File: config.mk
export PLATFORM = ihp-sg13g2
export DESIGN_NAME = bram_fetch_scheduler
export DESIGN_NICKNAME = d
export VERILOG_FILES = /design/src/rtl/bram_fetch_scheduler_pkg.sv /design/src/rtl/bram_burst_addr_gen.sv /design/src/rtl/bram_fetch_scheduler.sv
export SDC_FILE = /design/constraint.sdc
export NUM_CORES = 1
export LEC_CHECK = 0
export BUFFER_PORTS_ARGS = -buffer_cell sg13g2_buf_4
export CAP_MARGIN = 25
export CORE_ASPECT_RATIO = 2
export CORE_MARGIN = 30
export CORE_UTILIZATION = 35
export CTS_CLUSTER_SIZE = 7
export DETAILED_ROUTE_END_ITERATION = 16
export PLACE_DENSITY = 0.74
export REMOVE_ABC_BUFFERS = 1
export SYNTH_ARGS = -nofsm -noshare
export SYNTH_HDL_FRONTEND = slang
export SYNTH_HIERARCHICAL = 1
export SYNTH_SLANG_ARGS = --single-unit
File: constraint.sdc
create_clock -name clock -period 1.3 [get_ports clock]
set_input_delay 0.065 -clock clock [delete_from_list [all_inputs] [get_ports clock]]
set_output_delay 0.065 -clock clock [all_outputs]
set_load 0.1 [all_outputs]
File: src/rtl/bram_fetch_scheduler_pkg.sv
`default_nettype none
// ============================================================================
//  Module   : bram_fetch_scheduler_pkg
//  Purpose  : Shared scheduler types: FSM state encoding, RAM slot owner tags
//             and default port widths.
//  Revision : 1.0 - initial release
// ============================================================================
package bram_fetch_scheduler_pkg;

  // Scheduler FSM states
  typedef enum logic [0:0] {
    ST_IDLE  = 1'b0,
    ST_BURST = 1'b1
  } sched_state_t;

  // Who owns the RAM slot; also tags the read data returning a cycle later
  typedef enum logic [1:0] {
    OWN_NONE = 2'd0,
    OWN_VID  = 2'd1,
    OWN_HOST = 2'd2
  } owner_t;

  localparam int unsigned c_DEF_ADDR_WIDTH   = 9;
  localparam int unsigned c_DEF_DATA_WIDTH   = 32;
  localparam int unsigned c_DEF_STARVE_LIMIT = 8;

endpackage
`default_nettype wire

File: src/rtl/bram_burst_addr_gen.sv
`default_nettype none
// ============================================================================
//  Module   : bram_burst_addr_gen
//  Purpose  : Burst address walker. Loads base/length, steps the word address
//             (wrapping modulo 2^ADDR_WIDTH) and the remaining count per issued
//             read, and flags the final word.
//  Revision : 1.0 - initial release
// ============================================================================
module bram_burst_addr_gen #(
  parameter int ADDR_WIDTH = 9
) (
  input  logic                  clock,
  input  logic                  reset,
  input  logic                  load,
  input  logic [ADDR_WIDTH-1:0] base,
  input  logic [ADDR_WIDTH:0]   len,
  input  logic                  step,
  output logic [ADDR_WIDTH-1:0] addr,
  output logic                  last
);

  localparam logic [ADDR_WIDTH-1:0] c_ADDR_ONE = ADDR_WIDTH'(1);
  localparam logic [ADDR_WIDTH:0]   c_CNT_ONE  = (ADDR_WIDTH + 1)'(1);

  logic [ADDR_WIDTH-1:0] r_addr;
  logic [ADDR_WIDTH:0]   r_remain;

  // Address and remaining-count registers; the address wraps naturally
  always_ff @(posedge clock or posedge reset) begin
    if (reset) begin
      r_addr   <= '0;
      r_remain <= '0;
    end else if (load) begin
      r_addr   <= base;
      r_remain <= len;
    end else if (step) begin
      r_addr   <= r_addr + c_ADDR_ONE;
      r_remain <= r_remain - c_CNT_ONE;
    end
  end

  assign addr = r_addr;
  assign last = (r_remain == c_CNT_ONE);

endmodule
`default_nettype wire

File: src/rtl/bram_fetch_scheduler.sv
`default_nettype none
// ============================================================================
//  Module   : bram_fetch_scheduler
//  Purpose  : Arbitrates the 32-bit block RAM port between a video burst
//             fetcher (priority, read-only) and a single-word host requester,
//             and returns read data one cycle after issue with an owner tag.
//  Config   : BRAM_SCHED_STARVE_GUARD_EN - when defined, a host that has waited
//             STARVE_LIMIT cycles is granted one slot that pauses the burst.
//  Revision : 1.0 - initial release
// ============================================================================
import bram_fetch_scheduler_pkg::*;

module bram_fetch_scheduler #(
  parameter int ADDR_WIDTH   = c_DEF_ADDR_WIDTH,
  parameter int DATA_WIDTH   = c_DEF_DATA_WIDTH,
  parameter int STARVE_LIMIT = c_DEF_STARVE_LIMIT
) (
  input  logic                  clock,
  input  logic                  reset,
  input  logic                  vid_start,
  input  logic [ADDR_WIDTH-1:0] vid_base,
  input  logic [ADDR_WIDTH:0]   vid_len,
  output logic                  vid_busy,
  output logic                  vid_valid,
  output logic [DATA_WIDTH-1:0] vid_data,
  output logic                  vid_done,
  input  logic                  host_req,
  input  logic                  host_we,
  input  logic [ADDR_WIDTH-1:0] host_addr,
  input  logic [DATA_WIDTH-1:0] host_wdata,
  output logic                  host_ack,
  output logic                  host_valid,
  output logic [DATA_WIDTH-1:0] host_rdata,
  output logic                  ram_en,
  output logic                  ram_we,
  output logic [ADDR_WIDTH-1:0] ram_addr,
  output logic [DATA_WIDTH-1:0] ram_di,
  input  logic [DATA_WIDTH-1:0] ram_do
);

  sched_state_t          r_state;
  sched_state_t          w_next_state;
  owner_t                w_slot;
  owner_t                r_owner;
  logic                  w_load;
  logic                  w_step;
  logic                  w_zero_start;
  logic                  w_force_host;
  logic                  w_last;
  logic [ADDR_WIDTH-1:0] w_cur_addr;
  logic                  r_last_word;
  logic                  r_vid_done;

  bram_burst_addr_gen #(
    .ADDR_WIDTH (ADDR_WIDTH)
  ) u_addr_gen (
    .clock (clock),
    .reset (reset),
    .load  (w_load),
    .base  (vid_base),
    .len   (vid_len),
    .step  (w_step),
    .addr  (w_cur_addr),
    .last  (w_last)
  );

`ifdef BRAM_SCHED_STARVE_GUARD_EN
  localparam int unsigned         c_STARVE_W   = $clog2(STARVE_LIMIT + 1);
  localparam logic [c_STARVE_W-1:0] c_STARVE_MAX = c_STARVE_W'(STARVE_LIMIT);
  localparam logic [c_STARVE_W-1:0] c_STARVE_ONE = c_STARVE_W'(1);

  logic [c_STARVE_W-1:0] r_starve;

  assign w_force_host = host_req && (r_starve == c_STARVE_MAX);

  // Count cycles a pending host request goes unserved; a grant clears it
  always_ff @(posedge clock or posedge reset) begin
    if (reset) begin
      r_starve <= '0;
    end else if (!host_req || host_ack) begin
      r_starve <= '0;
    end else if (r_starve != c_STARVE_MAX) begin
      r_starve <= r_starve + c_STARVE_ONE;
    end
  end
`else
  logic w_unused_cfg;

  assign w_force_host = 1'b0;
  assign w_unused_cfg = ^STARVE_LIMIT;
`endif

  // FSM state register
  always_ff @(posedge clock or posedge reset) begin
    if (reset) begin
      r_state <= ST_IDLE;
    end else begin
      r_state <= w_next_state;
    end
  end

  // Next state and slot selection; RAM command outputs follow the slot owner.
  // Everything is held off while reset is asserted so outputs drop at once.
  always_comb begin
    w_next_state = r_state;
    w_slot       = OWN_NONE;
    w_load       = 1'b0;
    w_step       = 1'b0;
    w_zero_start = 1'b0;
    if (!reset) begin
      case (r_state)
        ST_IDLE: begin
          // A start in the same cycle as a host request lets the host go first;
          // the burst then owns every slot from the next cycle on.
          if (host_req) begin
            w_slot = OWN_HOST;
          end
          if (vid_start) begin
            if (vid_len != '0) begin
              w_load       = 1'b1;
              w_next_state = ST_BURST;
            end else begin
              w_zero_start = 1'b1;
            end
          end
        end
        ST_BURST: begin
          if (w_force_host) begin
            w_slot = OWN_HOST;
          end else begin
            w_slot = OWN_VID;
            w_step = 1'b1;
            if (w_last) begin
              w_next_state = ST_IDLE;
            end
          end
        end
        default: w_next_state = ST_IDLE;
      endcase
    end

    ram_en   = (w_slot != OWN_NONE);
    ram_we   = (w_slot == OWN_HOST) && host_we;
    host_ack = (w_slot == OWN_HOST);
    ram_addr = '0;
    ram_di   = '0;
    if (w_slot == OWN_VID) begin
      ram_addr = w_cur_addr;
    end else if (w_slot == OWN_HOST) begin
      ram_addr = host_addr;
      if (host_we) begin
        ram_di = host_wdata;
      end
    end
  end

  // Owner tag for the data returning next cycle, plus the end-of-burst pipeline
  always_ff @(posedge clock or posedge reset) begin
    if (reset) begin
      r_owner     <= OWN_NONE;
      r_last_word <= 1'b0;
      r_vid_done  <= 1'b0;
    end else begin
      r_owner     <= (w_slot == OWN_HOST && host_we) ? OWN_NONE : w_slot;
      r_last_word <= w_step && w_last;
      r_vid_done  <= r_last_word || w_zero_start;
    end
  end

  assign vid_busy   = (r_state == ST_BURST);
  assign vid_valid  = (r_owner == OWN_VID);
  assign host_valid = (r_owner == OWN_HOST);
  assign vid_data   = vid_valid  ? ram_do : '0;
  assign host_rdata = host_valid ? ram_do : '0;
  assign vid_done   = r_vid_done;

endmodule
`default_nettype wire

## Word-level counts from Yosys, hierarchy flattened

Index checks and enable logic that the tools add are counted.

| word-level totals | value |
|---|---|
| register bits after elaboration | 24 |
| input bits | 97 |
| output and inout bits | 112 |
| word-level logic and storage cells | 47 |

| operators by class | value |
|---|---|
| add/subtract/negate cells | 2 |
| equality and inequality tests | 5 |
| mux-type cells | 27 |
| bitwise logic cells | 1 |
| reduce and logical (&&, ||, !) cells | 6 |

Operator list:

| kind | count |
|---|---|
| $mux W32 | 5 |
| $mux W9 | 4 |
| $mux W10 | 2 |
| $mux W1 | 11 |
| $eq A10 B1 Y1 const B | 1 |
| $reduce_bool A10 Y1 | 1 |
| $sub A10 B1 Y10 const B | 1 |
| $add A9 B1 Y9 const B | 1 |
| $mux W2 | 3 |
| $eq A2 B1 Y1 const B | 2 |
| $eq A2 B2 Y1 const B | 2 |
| $pmux W2 S2 | 1 |
| $reduce_bool A2 Y1 | 2 |
| $logic_and A1 B1 Y1 | 2 |
| $pmux W1 S2 | 1 |
| $logic_or A1 B1 Y1 | 1 |
| $not A1 Y1 | 1 |

## Longest topological paths before layout

Gate-level depths: netlist of the first run.

| logic depth | value |
|---|---|
| word-level depth | 6 |
| depth in mapped cells | 7 |
| gate-level depth less buffers | 6 |

## Hierarchy

Netlist of the first run, hierarchy kept.

By module, submodules not included:

| module | times used | cells each | area an instance (um2) | seq. area each (um2) |
|---|---|---|---|---|
| bram_burst_addr_gen | 1 | 110 | 1847.1 | 930.8 |
| bram_fetch_scheduler | 1 | 154 | 1701.9 | 244.9 |

## Least setup slack after synthesis of the first run

Ideal clock, no wire load.

| timing | value |
|---|---|
| path type | reg-to-reg |
| from | reg r_state (netlist: vid_busy) |
| to | reg u_addr_gen.r_addr[7] (netlist: u_addr_gen/addr[7]) |
| setup time | 128 ps |
| arrival | 1406 ps |
| data required time | 1172 ps |
| setup slack | -235 ps |
| stages on the path, launching flop included | 8 |
| buffers on the path | 2 |
| clock period less this slack | 1535 ps |
| cells stage by stage | dfrbpq_1 nor2b_1 buf_2 and4_1 buf_8 nand4_1 xor2_1 o21ai_1 |

| between the ends | value |
|---|---|
| word-level cells in the longest chain between the ends | 3 |
| elaborated cells on any way between the ends | 6 |
| classes of those cells | mux: 5; reduce/logical: 1 |

Ends and longest elaborated chain:

| item | RTL line | source |
|---|---|---|
| start: declaration | bram_fetch_scheduler.sv:41 | `sched_state_t r_state;` |
| start signal: assignment | bram_fetch_scheduler.sv:98 | `r_state <= w_next_state;` |
| $mux W1 | bram_fetch_scheduler.sv:111 | `case (r_state)` |
| $mux W1 | bram_fetch_scheduler.sv:110 | `if (!reset) begin` |
| via w_step | bram_fetch_scheduler.sv:46 | `logic w_step;` |
| $reduce_bool A2 Y1 (no source line) | n/a |  |
| end signal: assignment | bram_burst_addr_gen.sv:34 | `r_addr <= base;` |
| end signal: assignment | bram_burst_addr_gen.sv:37 | `r_addr <= r_addr + c_ADDR_ONE;` |
| end: declaration | bram_burst_addr_gen.sv:25 | `logic [ADDR_WIDTH-1:0] r_addr;` |

The timed path passes the listed nets, and every way through them passes these cells.
A chain may end at the register's enable or synchronous reset.

## Worst setup path after layout of the first run

| timing | value |
|---|---|
| from | reg r_state (netlist: vid_busy) |
| to | out ram_addr[7] |

| between the ends | value |
|---|---|
| word-level cells in the longest chain between the ends | 6 |
| elaborated cells on any way between the ends | 7 |
| classes of those cells | eq/ne: 2; mux: 4; bitwise: 1 |

Ends and longest elaborated chain:

| item | RTL line | source |
|---|---|---|
| $not A1 Y1 | n/a |  |
| $pmux W2 S2 * | bram_fetch_scheduler.sv:111 |  |
| $mux W2 * | bram_fetch_scheduler.sv:110 |  |
| $eq A2 B2 Y1 | bram_fetch_scheduler.sv:149 | `end else if (w_slot == OWN_HOST) begin` |
| $mux W9 | bram_fetch_scheduler.sv:149 |  |
| $mux W9 * | bram_fetch_scheduler.sv:147 | `if (w_slot == OWN_VID) begin` |
| end: declaration | bram_fetch_scheduler.sv:36 | `output logic [ADDR_WIDTH-1:0] ram_addr,` |

Mark *: on every way between the ends. The rest lies on a longest branch, timed or not.

==> results of run 1 <==
==> per-stage QoR <==
step	power, µW	util (%)	cells	instance area (µm²)	setup TNS [ns]
2_1_floorplan	3240	-	245	3310	-65.47
3_3_place_gp	4000	66.7	486	6580	0
3_5_place_dp	4020	66.7	486	6580	0
4_1_cts	4490	67.9	491	6700	0
5_1_grt	4670	68.5	491	6760	0
6_report	4480	68.5	491	6760	0
==> cell families (layout without fill, tap and decap cells) <==
group / Yosys count / count (layout)
flip-flops: 24 / 24
XOR/XNOR: 18 / 18
buffers and inverters: 26 / 253
AO/OA/AOI/OAI: 33 / 33
AND/OR/NAND/NOR: 163 / 163
==> critical path, delay by kind of cell (launching register included) <==
kind,cells,cell delay (ns)
AO/OA/AOI/OAI,1,0.08
buffers and inverters,3,0.41
flip-flops,1,0.23
AND/OR/NAND/NOR,2,0.28
==> routing by layer <==
| metal | share of wire (%) | vias up |
|---|---|---|
| Metal5 | 0 | - |
| Metal3 | 42 | 14 |
| Metal4 | 0.33 | 0 |
| Metal1 | - | 1313 |
| Metal2 | 58 | 1066 |
==> layout by cell type, fill, tap and decap left out, types with 2 or more instances in the layout <==
| cell | instances |
|---|---|
| nor2_1 | 5 |
| xor2_1 | 11 |
| nand2_1 | 23 |
| nand3_1 | 5 |
| dfrbpq_1 | 24 |
| and2_1 | 110 |
| inv_1 | 7 |
| o21ai_1 | 20 |
| xnor2_1 | 7 |
| buf_2 | 5 |
| buf_8 | 9 |
| buf_1 | 26 |
| nand4_1 | 4 |
| nor4_2 | 2 |
| nor2b_1 | 4 |
| buf_4 | 206 |
| or4_1 | 2 |
| a21o_1 | 12 |
| nor2b_2 | 2 |
==> state kept, by name, summed over array words and instances (netlist names) <==
register,flops
u_addr_gen/r_remain,10
vid_done,1
u_addr_gen/addr,9
vid_busy,1
r_owner,2
r_last_word,1
==> synth_stat cells (5+ instances only) <==
library cell	number
nand3_1	5
and2_1	110
inv_1	7
buf_2	8
nor2b_1	5
xor2_1	11
o21ai_1	20
dfrbpq_1	24
buf_8	5
buf_1	6
nand2_1	23
xnor2_1	7
a21o_1	12
nor2_1	5
==> worst min-delay path by stage <==
stage | from | endpoint | slack (ns) | cells past startpoint
CTS | host_we | r_owner[1] | 0.05 | 2
global placement | host_we | r_owner[1] | 0.21 | 2
global route | host_we | r_owner[1] | 0.05 | 2
floorplan | host_we | r_owner[1] | 0.12 | 1
detailed placement | host_we | r_owner[1] | 0.20 | 2
finish | host_we | r_owner[1] | 0.06 | 2
==> repair_timing <==
action,4_1_cts,5_1_grt
endpoints found under the setup margin,7,20
pin swaps,0,0
gates resized for setup,1,10
==> cell type report <==
cell class | count | area (µm²)
clock buffers | 5 | 118
fillers | 525 | 3110
inverters | 7 | 38.1
multi-input cells | 214 | 2100
flip-flops and latches | 24 | 1180
repair buffers | 241 | 3320
==> power groups by stage <==
stage,registers (µW),logic [µW],clock network [µW]
finish,1610,2410,463
global route,1640,2540,499
CTS,1610,2420,468
detailed placement,1620,2400,0
global placement,1620,2380,0
floorplan,1600,1640,0
==> flow_metrics.tcl, run 1 <==
set metrics [dict create \
    die-height_um 202 \
    routabilityCongestion 0.628 \
    cts.sinks 24 \
    hpwlAfterDp_mm 14.9 \
    ys_types 25 \
    slew_headroom_pct 89.2 \
    finalHoldViolCount 0 \
    period_share_pct 92.5 \
    setup.worst_path.start "vid_busy" \
    hp-class "in -> reg" \
    grt.busiest_layer "Metal2" \
    wl_metal4_um 54 \
    clk_latency_ns 0.14 \
    crit_end "ram_addr[7]" \
    power_frac_clock_pct 10.3 \
    critPathLaunchType "flop" \
    syn-instance-count 264 \
    die_w_um 131 \
    synth_comb_area_leader "simple AND/OR/NAND/NOR gates" \
    yosysTopAreaCell "dfrbpq_1" \
    layout_min_cycle_time_ns 1.20 \
    p_seq_share_pct 35.9 \
    grt_use_total_pct 8.12 \
    grt_overflow 0 \
    area_growth_pct 90.3 \
    final_max_slew_viol_count 0 \
    fmax_mhz 831 \
    yosysSeqAreaShare_pct 33.1 \
    ios 209 \
    grt_pass1_wl_mm 22.3 \
    r2r_slack_ns 0.14 \
    row_count 37 \
    grt_util_metal2_pct 21.7 \
    setup_slack_ns 0.0972 \
    synth_simple_gate_area_share_pct 42.2 \
    synth.area.mux_share_pct 0 \
    cp.required_ns 1.24 \
    grt_max_degree 9 \
    ys_ff_latch 24 \
    drv_fanout 0 \
    drc_errors 0 \
    power_density_nw_per_um2 663 \
    rr_endpoint "u_addr_gen/r_remain[2]" \
    tightest_slew_ns 0.270 \
    die_area_um2 26600 \
    wl_metal2_mm 9.35 \
    antenna_cells 0 \
    pre_cts_slack_ns 0.0909 \
    synth_area_um2 3550 \
    combPwrFrac_pct 53.8 \
    cts-root-buf "buf_8" \
    drt_first_pass_iters 4 \
    wl_per_cell_um 33.0 \
    status "finished clean" \
    cts_buffers 5 \
    ant_nets 0 \
    clk_pin_slew_worst_paths_ns 0.03 \
    n_tap_cell 0 \
    ff2ff_path_depth 6 \
    drt_iter0_markers 111 \
    synth_top_area_share_pct 33.1 \
    worstPathArrival_ns 1.14 \
    start_util_pct 36.0 \
    finalClockSkew_ns 0.00341 \
    end_kind "output port" \
    coreArea_um2 9870 \
    rsz0062_at_grt "false" \
    crit_top_cell "buf_2" \
    io_buffer_count 208 \
    p_sw_uw 1920 \
    path_class "reg -> out" \
    cp_cell_sequence "nor2b_2 > buf_2 > buf_2 > and2_1 > a21o_1 > buf_4" \
    power.leakage_uw 0.260 \
    post-cts-setup-buffer-count 0 \
    grt_pass1_vias 2513 \
    routed_wl_mm 16.2 \
    cts_max_path_buffers 2 \
    crit_slowest_cell "dfrbpq_1" \
    ctsHoldBuffers 0 \
    setup_viol 0 \
    h-tree-depth 2 \
    grtUsagemetal4_pct 0 \
    path_max_fanout 8 \
    cts_tree "built" \
    internal-power_uw 2560 \
    syn_area_per_cell_um2 13.4 \
    synth_top_cells_by_area "dfrbpq_1 33%, and2_1 28%, o21ai_1 5.1%" \
    yosys_warnings 4 \
    hold_slack_ns 0.0552 \
    vias_per_cell 4.87 \
    timing.rr.start "vid_busy" \
    grtUsagemetal3_pct 11.9 \
    fin_nets 590 \
    drv_cap 0 \
    antenna_found_initial 0 \
    swShare_pct 42.9 \
    max_stage_delay_ns 0.23 \
    synth_flop_cell "dfrbpq_1" \
    vias 2393 \
    synth_xor_area_share_pct 7.36 \
    final_layout_size_suffix_gt1_share_pct 46.0 \
    irDropWorstVdd_uv 8030 \
    routed-wl-metal3_mm 6.77 \
    synth_compound_area_share_pct 9.66 \
]
No activity file was read; power rests on OpenSTA's default activity.
==> run 2, diff against run 1 <==
CORE_UTILIZATION = 40   (was 35)
PLACE_DENSITY = 0.86   (was 0.74)
==> run 2 against run 1 <==
  * Critical path depth unchanged
  * Flip-flop and latch count unchanged
  * Design area increased by 0.16%
  * Non-clock buffer count decreased by 2
  * Routed wire length decreased by 0.26%
  * Power decreased by 2.0%
  * Critical endpoint is now ram_di[26]
  * Highest routed layer unchanged
  * First-iteration DRC count increased by 46%
  * Worst hold slack got worse by 0.022 ns
  * Global-route usage increased by 0.53 points
  * Setup slack got worse by 0.035 ns
  * Clock-buffer cell count unchanged
==> flow_metrics.tcl, run 2 (synthesis results as in run 1) <==
set metrics [dict create \
    io_buffer_count 208 \
    p_sw_uw 1940 \
    vias 2507 \
    ios 209 \
    layout_min_cycle_time_ns 1.24 \
    grt_pass1_vias 2496 \
    min_path_cells 3 \
    rr_endpoint "u_addr_gen/addr[7]" \
    p_seq_share_pct 36.8 \
    cts_tree "built" \
    grt_max_degree 9 \
    fmax_mhz 808 \
    cts.sinks 24 \
    mostFrequentLayoutCells "207 x buf_4, 110 x and2_1, 23 x nand2_1, 23 x dfrbpq_1, 22 x buf_1" \
    ant_nets 0 \
    wl_metal2_mm 9.04 \
    slew_headroom_pct 90.1 \
    final_max_slew_viol_count 0 \
    worstPathArrival_ns 1.17 \
    power_density_nw_per_um2 648 \
    timing.rr.start "vid_busy" \
    final_layout_size_suffix_gt1_share_pct 47.2 \
    r2r_slack_ns 0.15 \
    die_w_um 127 \
    fin_util_pct 77.2 \
    setup.worst_path.start "host_we" \
    drt_iter0_markers 162 \
    power_uw 4390 \
    fill_cells 416 \
    internal-power_uw 2450 \
    drt_first_pass_iters 4 \
    vias_per_cell 5.13 \
    routabilityCongestion 0.605 \
    critPathLaunchType "primary input" \
    cpLargestDelayFamily "buffers and inverters" \
    die-height_um 193 \
    grt_overflow 0 \
    final_common_cell "buf_4" \
    clk_latency_ns 0.19 \
    critical_path_buf_inv_count 4 \
    power.leakage_uw 0.196 \
    grt_pass1_wl_mm 21.7 \
    irDropWorstVdd_uv 8580 \
    die_area_um2 24500 \
    max_stage_delay_ns 0.36 \
    drv_cap 0 \
    area_growth_pct 90.6 \
    start_util_pct 40.5 \
    swShare_pct 44.1 \
    drc_errors 0 \
    drv_fanout 0 \
    n_tap_cell 0 \
    wl_per_cell_um 33.0 \
    h-tree-depth 2 \
    end_kind "output port" \
    fin_nets 588 \
    antenna_cells 0 \
    power_frac_clock_pct 6.7 \
    hp-class "in -> reg" \
    path_max_fanout 8 \
    hpwlAfterDp_mm 14.7 \
    path_class "in -> out" \
    period_share_pct 95.2 \
    cp_num_cells 6 \
    largest_reg_flops 10 \
    wl_metal4_um 274 \
    finalClockSkew_ns 0.00610 \
    finalHoldViolCount 0 \
    cp_cell_sequence "dlygate4sd3_1 > buf_4 > and3_2 > buf_1 > and2_1 > buf_4" \
    routed-wl-metal3_mm 6.82 \
    cts_max_path_buffers 2 \
    combPwrFrac_pct 56.5 \
    routed_wl_mm 16.1 \
    tightest_slew_ns 0.249 \
    antenna_found_initial 0 \
    worstHoldEndpoint "u_addr_gen/addr[1]" \
    ff2ff_path_depth 5 \
    clk_pin_slew_worst_paths_ns 0.05 \
    cts-root-buf "buf_4" \
    cts_buffers 5 \
    coreArea_um2 8760 \
    holdCritStartpoint "vid_base[1]" \
    max_flop_register "u_addr_gen/r_remain" \
    row_count 35 \
    crit_slowest_cell "dlygate4sd3_1" \
    grt_use_total_pct 8.64 \
    status "finished clean" \
    setup_viol 0 \
    crit_top_cell "buf_4" \
    cp.required_ns 1.24 \
]
run 2: layout make-up:
type | instances | area (µm²) | area share (%)
timing repair buffer | 239 | 3370 | 49.7
sequential | 24 | 1180 | 17.4
inverter | 7 | 38.1 | 0.563
clock buffer | 5 | 72.6 | 1.07
multi-input combinational | 214 | 2110 | 31.2
run 2: per-layer routing:
metal	vias up	part of all wire, %	track usage, %
Metal1	1315	-	-
Metal2	1155	56	23.1
Metal3	37	42	12.7
Metal4	0	1.7	0
Metal5	-	0	0
run 2: worst max path at each step:
stage	endpoint	slack, ns
global placement	u_addr_gen/r_remain[2]	0.16
CTS	ram_addr[0]	0.02
detailed placement	u_addr_gen/addr[8]	0.10
finish	ram_di[26]	0.06
global route	ram_di[6]	-0.003
floorplan	host_rdata[0]	-0.63
run 2: worst reg2reg max path, stage by stage, from the launching register on:
cell      delay (ns)
dfrbpq_2        0.22
nor2b_2         0.15
and4_1          0.26
nand4_1         0.18
xor2_1          0.13
o21ai_1         0.08
run 2: power groups by stage:
stage          logic [µW]  registers (µW)  clock network [µW]
6_report             2480            1620                 295
2_1_floorplan        1640            1600                   0
4_1_cts              2430            1610                 301
5_1_grt              2590            1650                 325
3_5_place_dp         2420            1620                   0
3_3_place_gp         2380            1610                   0
run 2: metrics by stage:
stage | cells | instance area [µm²] | worst slack (ns) | TNS (ns) | hold WS (ns)
6_report | 489 | 6770 | 0.0621 | 0 | 0.0334
5_1_grt | 489 | 6770 | -0.00301 | -0.00507 | 0.0222
4_1_cts | 488 | 6680 | 0.0162 | 0 | 0.0278
3_5_place_dp | 482 | 6580 | 0.100 | 0 | 0.200
3_3_place_gp | 482 | 6580 | 0.163 | 0 | 0.199
2_1_floorplan | 245 | 3310 | -0.627 | -65.47 | 0.118
run 2: timing repair:
action,CTS,global route
setup buffers,0,1
setup endpoints to repair,13,51
endpoints found under the hold margin,1,0
resized for setup,3,12
pin swaps,0,1
hold buffers,1,0
==> run 3, diff against run 2 <==
clock period = 1.4 ns   (was 1.3 ns; I/O delays follow)
==> run 3 against run 2 <==
  * Flip-flop and latch count unchanged
  * Cell count up 0.20%
  * Design area about the same
  * Register-to-register slack worse by 0.03 ns
  * Power down 7.8%
  * Clock-buffer cell count unchanged
  * Utilization about the same
  * Via count up 0.64%
  * Die area unchanged
  * Critical path depth unchanged
  * Clock power down 6%
  * Largest cell class unchanged
  * Largest power group unchanged
==> flow_metrics.tcl, run 3 (synthesis results as in run 1) <==
set metrics [dict create \
    final_layout_size_suffix_gt1_share_pct 46.3 \
    drt_first_pass_iters 4 \
    final_max_slew_viol_count 0 \
    drv_cap 0 \
    tightest_slew_ns 0.262 \
    wl_metal2_mm 9.34 \
    area_growth_pct 90.6 \
    grt_pass1_vias 2502 \
    final_common_cell "buf_4" \
    grt_use_total_pct 8.67 \
    cts_max_path_buffers 2 \
    setup_viol 0 \
    grt_overflow 0 \
    power_frac_clock_pct 6.9 \
    critPathLaunchType "flop" \
    clk_latency_ns 0.19 \
    io_buffer_count 208 \
    stdcell_count 490 \
    antenna_cells 0 \
    p_sw_uw 1800 \
    fmax_mhz 777 \
    crit_slowest_cell "dfrbpq_1" \
    end_kind "output port" \
    internal-power_uw 2240 \
    fin_nets 589 \
    die-height_um 193 \
    dpl.cell_count 482 \
    cts_buffers 5 \
    h-tree-depth 2 \
    ios 209 \
    n_tap_cell 0 \
    crit_top_cell "buf_2" \
    routabilityCongestion 0.610 \
    max_stage_delay_ns 0.22 \
    power_uw 4040 \
    swShare_pct 44.6 \
    routed_wl_mm 16.4 \
    status "finished clean" \
    worstPathArrival_ns 1.22 \
    layout_min_cycle_time_ns 1.29 \
    hold_slack_ns 0.0337 \
    drv_fanout 0 \
    coreArea_um2 8760 \
    slew_headroom_pct 89.6 \
    grt_pass1_wl_mm 21.6 \
    hpwlAfterDp_mm 14.7 \
    p_seq_share_pct 37.2 \
    path_max_fanout 8 \
    largest_reg_flops 10 \
    combPwrFrac_pct 55.9 \
    antenna_found_initial 0 \
    finalClockSkew_ns 0.00222 \
    die_w_um 127 \
    mostFrequentLayoutCells "202 x buf_4, 110 x and2_1, 24 x buf_1, 24 x dfrbpq_1, 23 x nand2_1" \
    grt_max_degree 9 \
    routed-wl-metal3_mm 6.83 \
    die_area_um2 24500 \
    cts.sinks 24 \
    period_share_pct 91.9 \
    wl_metal4_um 212 \
    wl_per_cell_um 33.4 \
    max_flop_register "u_addr_gen/r_remain" \
    cp_cell_sequence "nor2_2 > and3_2 > buf_2 > buf_2 > and2_1 > buf_8" \
    cp.required_ns 1.33 \
    vias 2523 \
    hp-class "in -> reg" \
    power.leakage_uw 0.198 \
    vias_per_cell 5.15 \
    critical_path_buf_inv_count 3 \
    irDropWorstVdd_uv 8890 \
    row_count 35 \
    finalHoldViolCount 0 \
    drc_errors 0 \
    ant_nets 0 \
    cts-root-buf "buf_4" \
    cts_tree "built" \
    start_util_pct 40.5 \
    path_class "reg -> out" \
    clk_pin_slew_worst_paths_ns 0.04 \
    cpLargestDelayFamily "simple AND/OR/NAND/NOR gates" \
    power_density_nw_per_um2 598 \
    drt_iter0_markers 148 \
]
-- run 3: metrics by stage --
stage / TNS, ns / util (%) / setup WS (ns) / instance area [µm²]
CTS: 0 / 75.8 / 0.00139 / 6640
detailed placement: 0 / 74.7 / 0.120 / 6550
global route: -0.0128 / 77.2 / -0.0111 / 6760
floorplan: -53.48 / - / -0.532 / 3310
finish: 0 / 77.2 / 0.113 / 6760
global placement: 0 / 74.7 / 0.186 / 6550
-- run 3: final timing paths --
check	from	end	slack, ns	cells after the start
max in group asynchronous	reset	u_addr_gen/r_remain[7]	0.88	3
setup / recovery	vid_busy	ram_di[0]	0.11	6
hold reg to reg	r_last_word	vid_done	0.27	1
setup reg to reg	vid_busy	u_addr_gen/r_remain[5]	0.12	7
hold / removal	vid_base[7]	u_addr_gen/addr[7]	0.03	3
min in group asynchronous	reset	vid_busy	0.21	2
-- run 3: power groups by stage --
stage | clock (µW) | sequential [µW] | combinational (µW)
detailed placement | 0 | 1510 | 2230
finish | 277 | 1510 | 2260
floorplan | 0 | 1490 | 1520
global route | 307 | 1530 | 2360
CTS | 282 | 1500 | 2240
global placement | 0 | 1500 | 2190
-- run 3: layout make-up --
type,instances,area [µm²]
repair buffers,240,3370
multi-input cells,214,2100
fillers,407,2000
flip-flops and latches,24,1180
clock buffers,5,72.6
inverters,7,38.1
-- run 3: routing by layer --
metal   global-route usage [%]  vias up  part of all wire (%)
Metal1                       -     1314                     -
Metal2                    23.3     1173                    57
Metal3                    12.6       36                    42
Metal4                       0        0                   1.3
Metal5                       0        -                     0
-- run 3: worst reg2reg max path, stage by stage (launching register included) --
cell and delay, ns:
dfrbpq_1 0.23, nor2b_2 0.15, buf_1 0.12, nor2b_2 0.16, buf_1 0.16, nand3b_1 0.12, xor2_1 0.12, o21ai_1 0.09
-- run 3: what timing repair did --
| action | 4_1_cts | 5_1_grt |
|---|---|---|
| endpoints found under the hold margin | 1 | 0 |
| pin swaps | 0 | 0 |
| resized for setup | 1 | 16 |
| gates cloned | 0 | 0 |
| endpoints found under the setup margin | 7 | 34 |
| hold buffers | 1 | 0 |
| setup buffers | 0 | 2 |
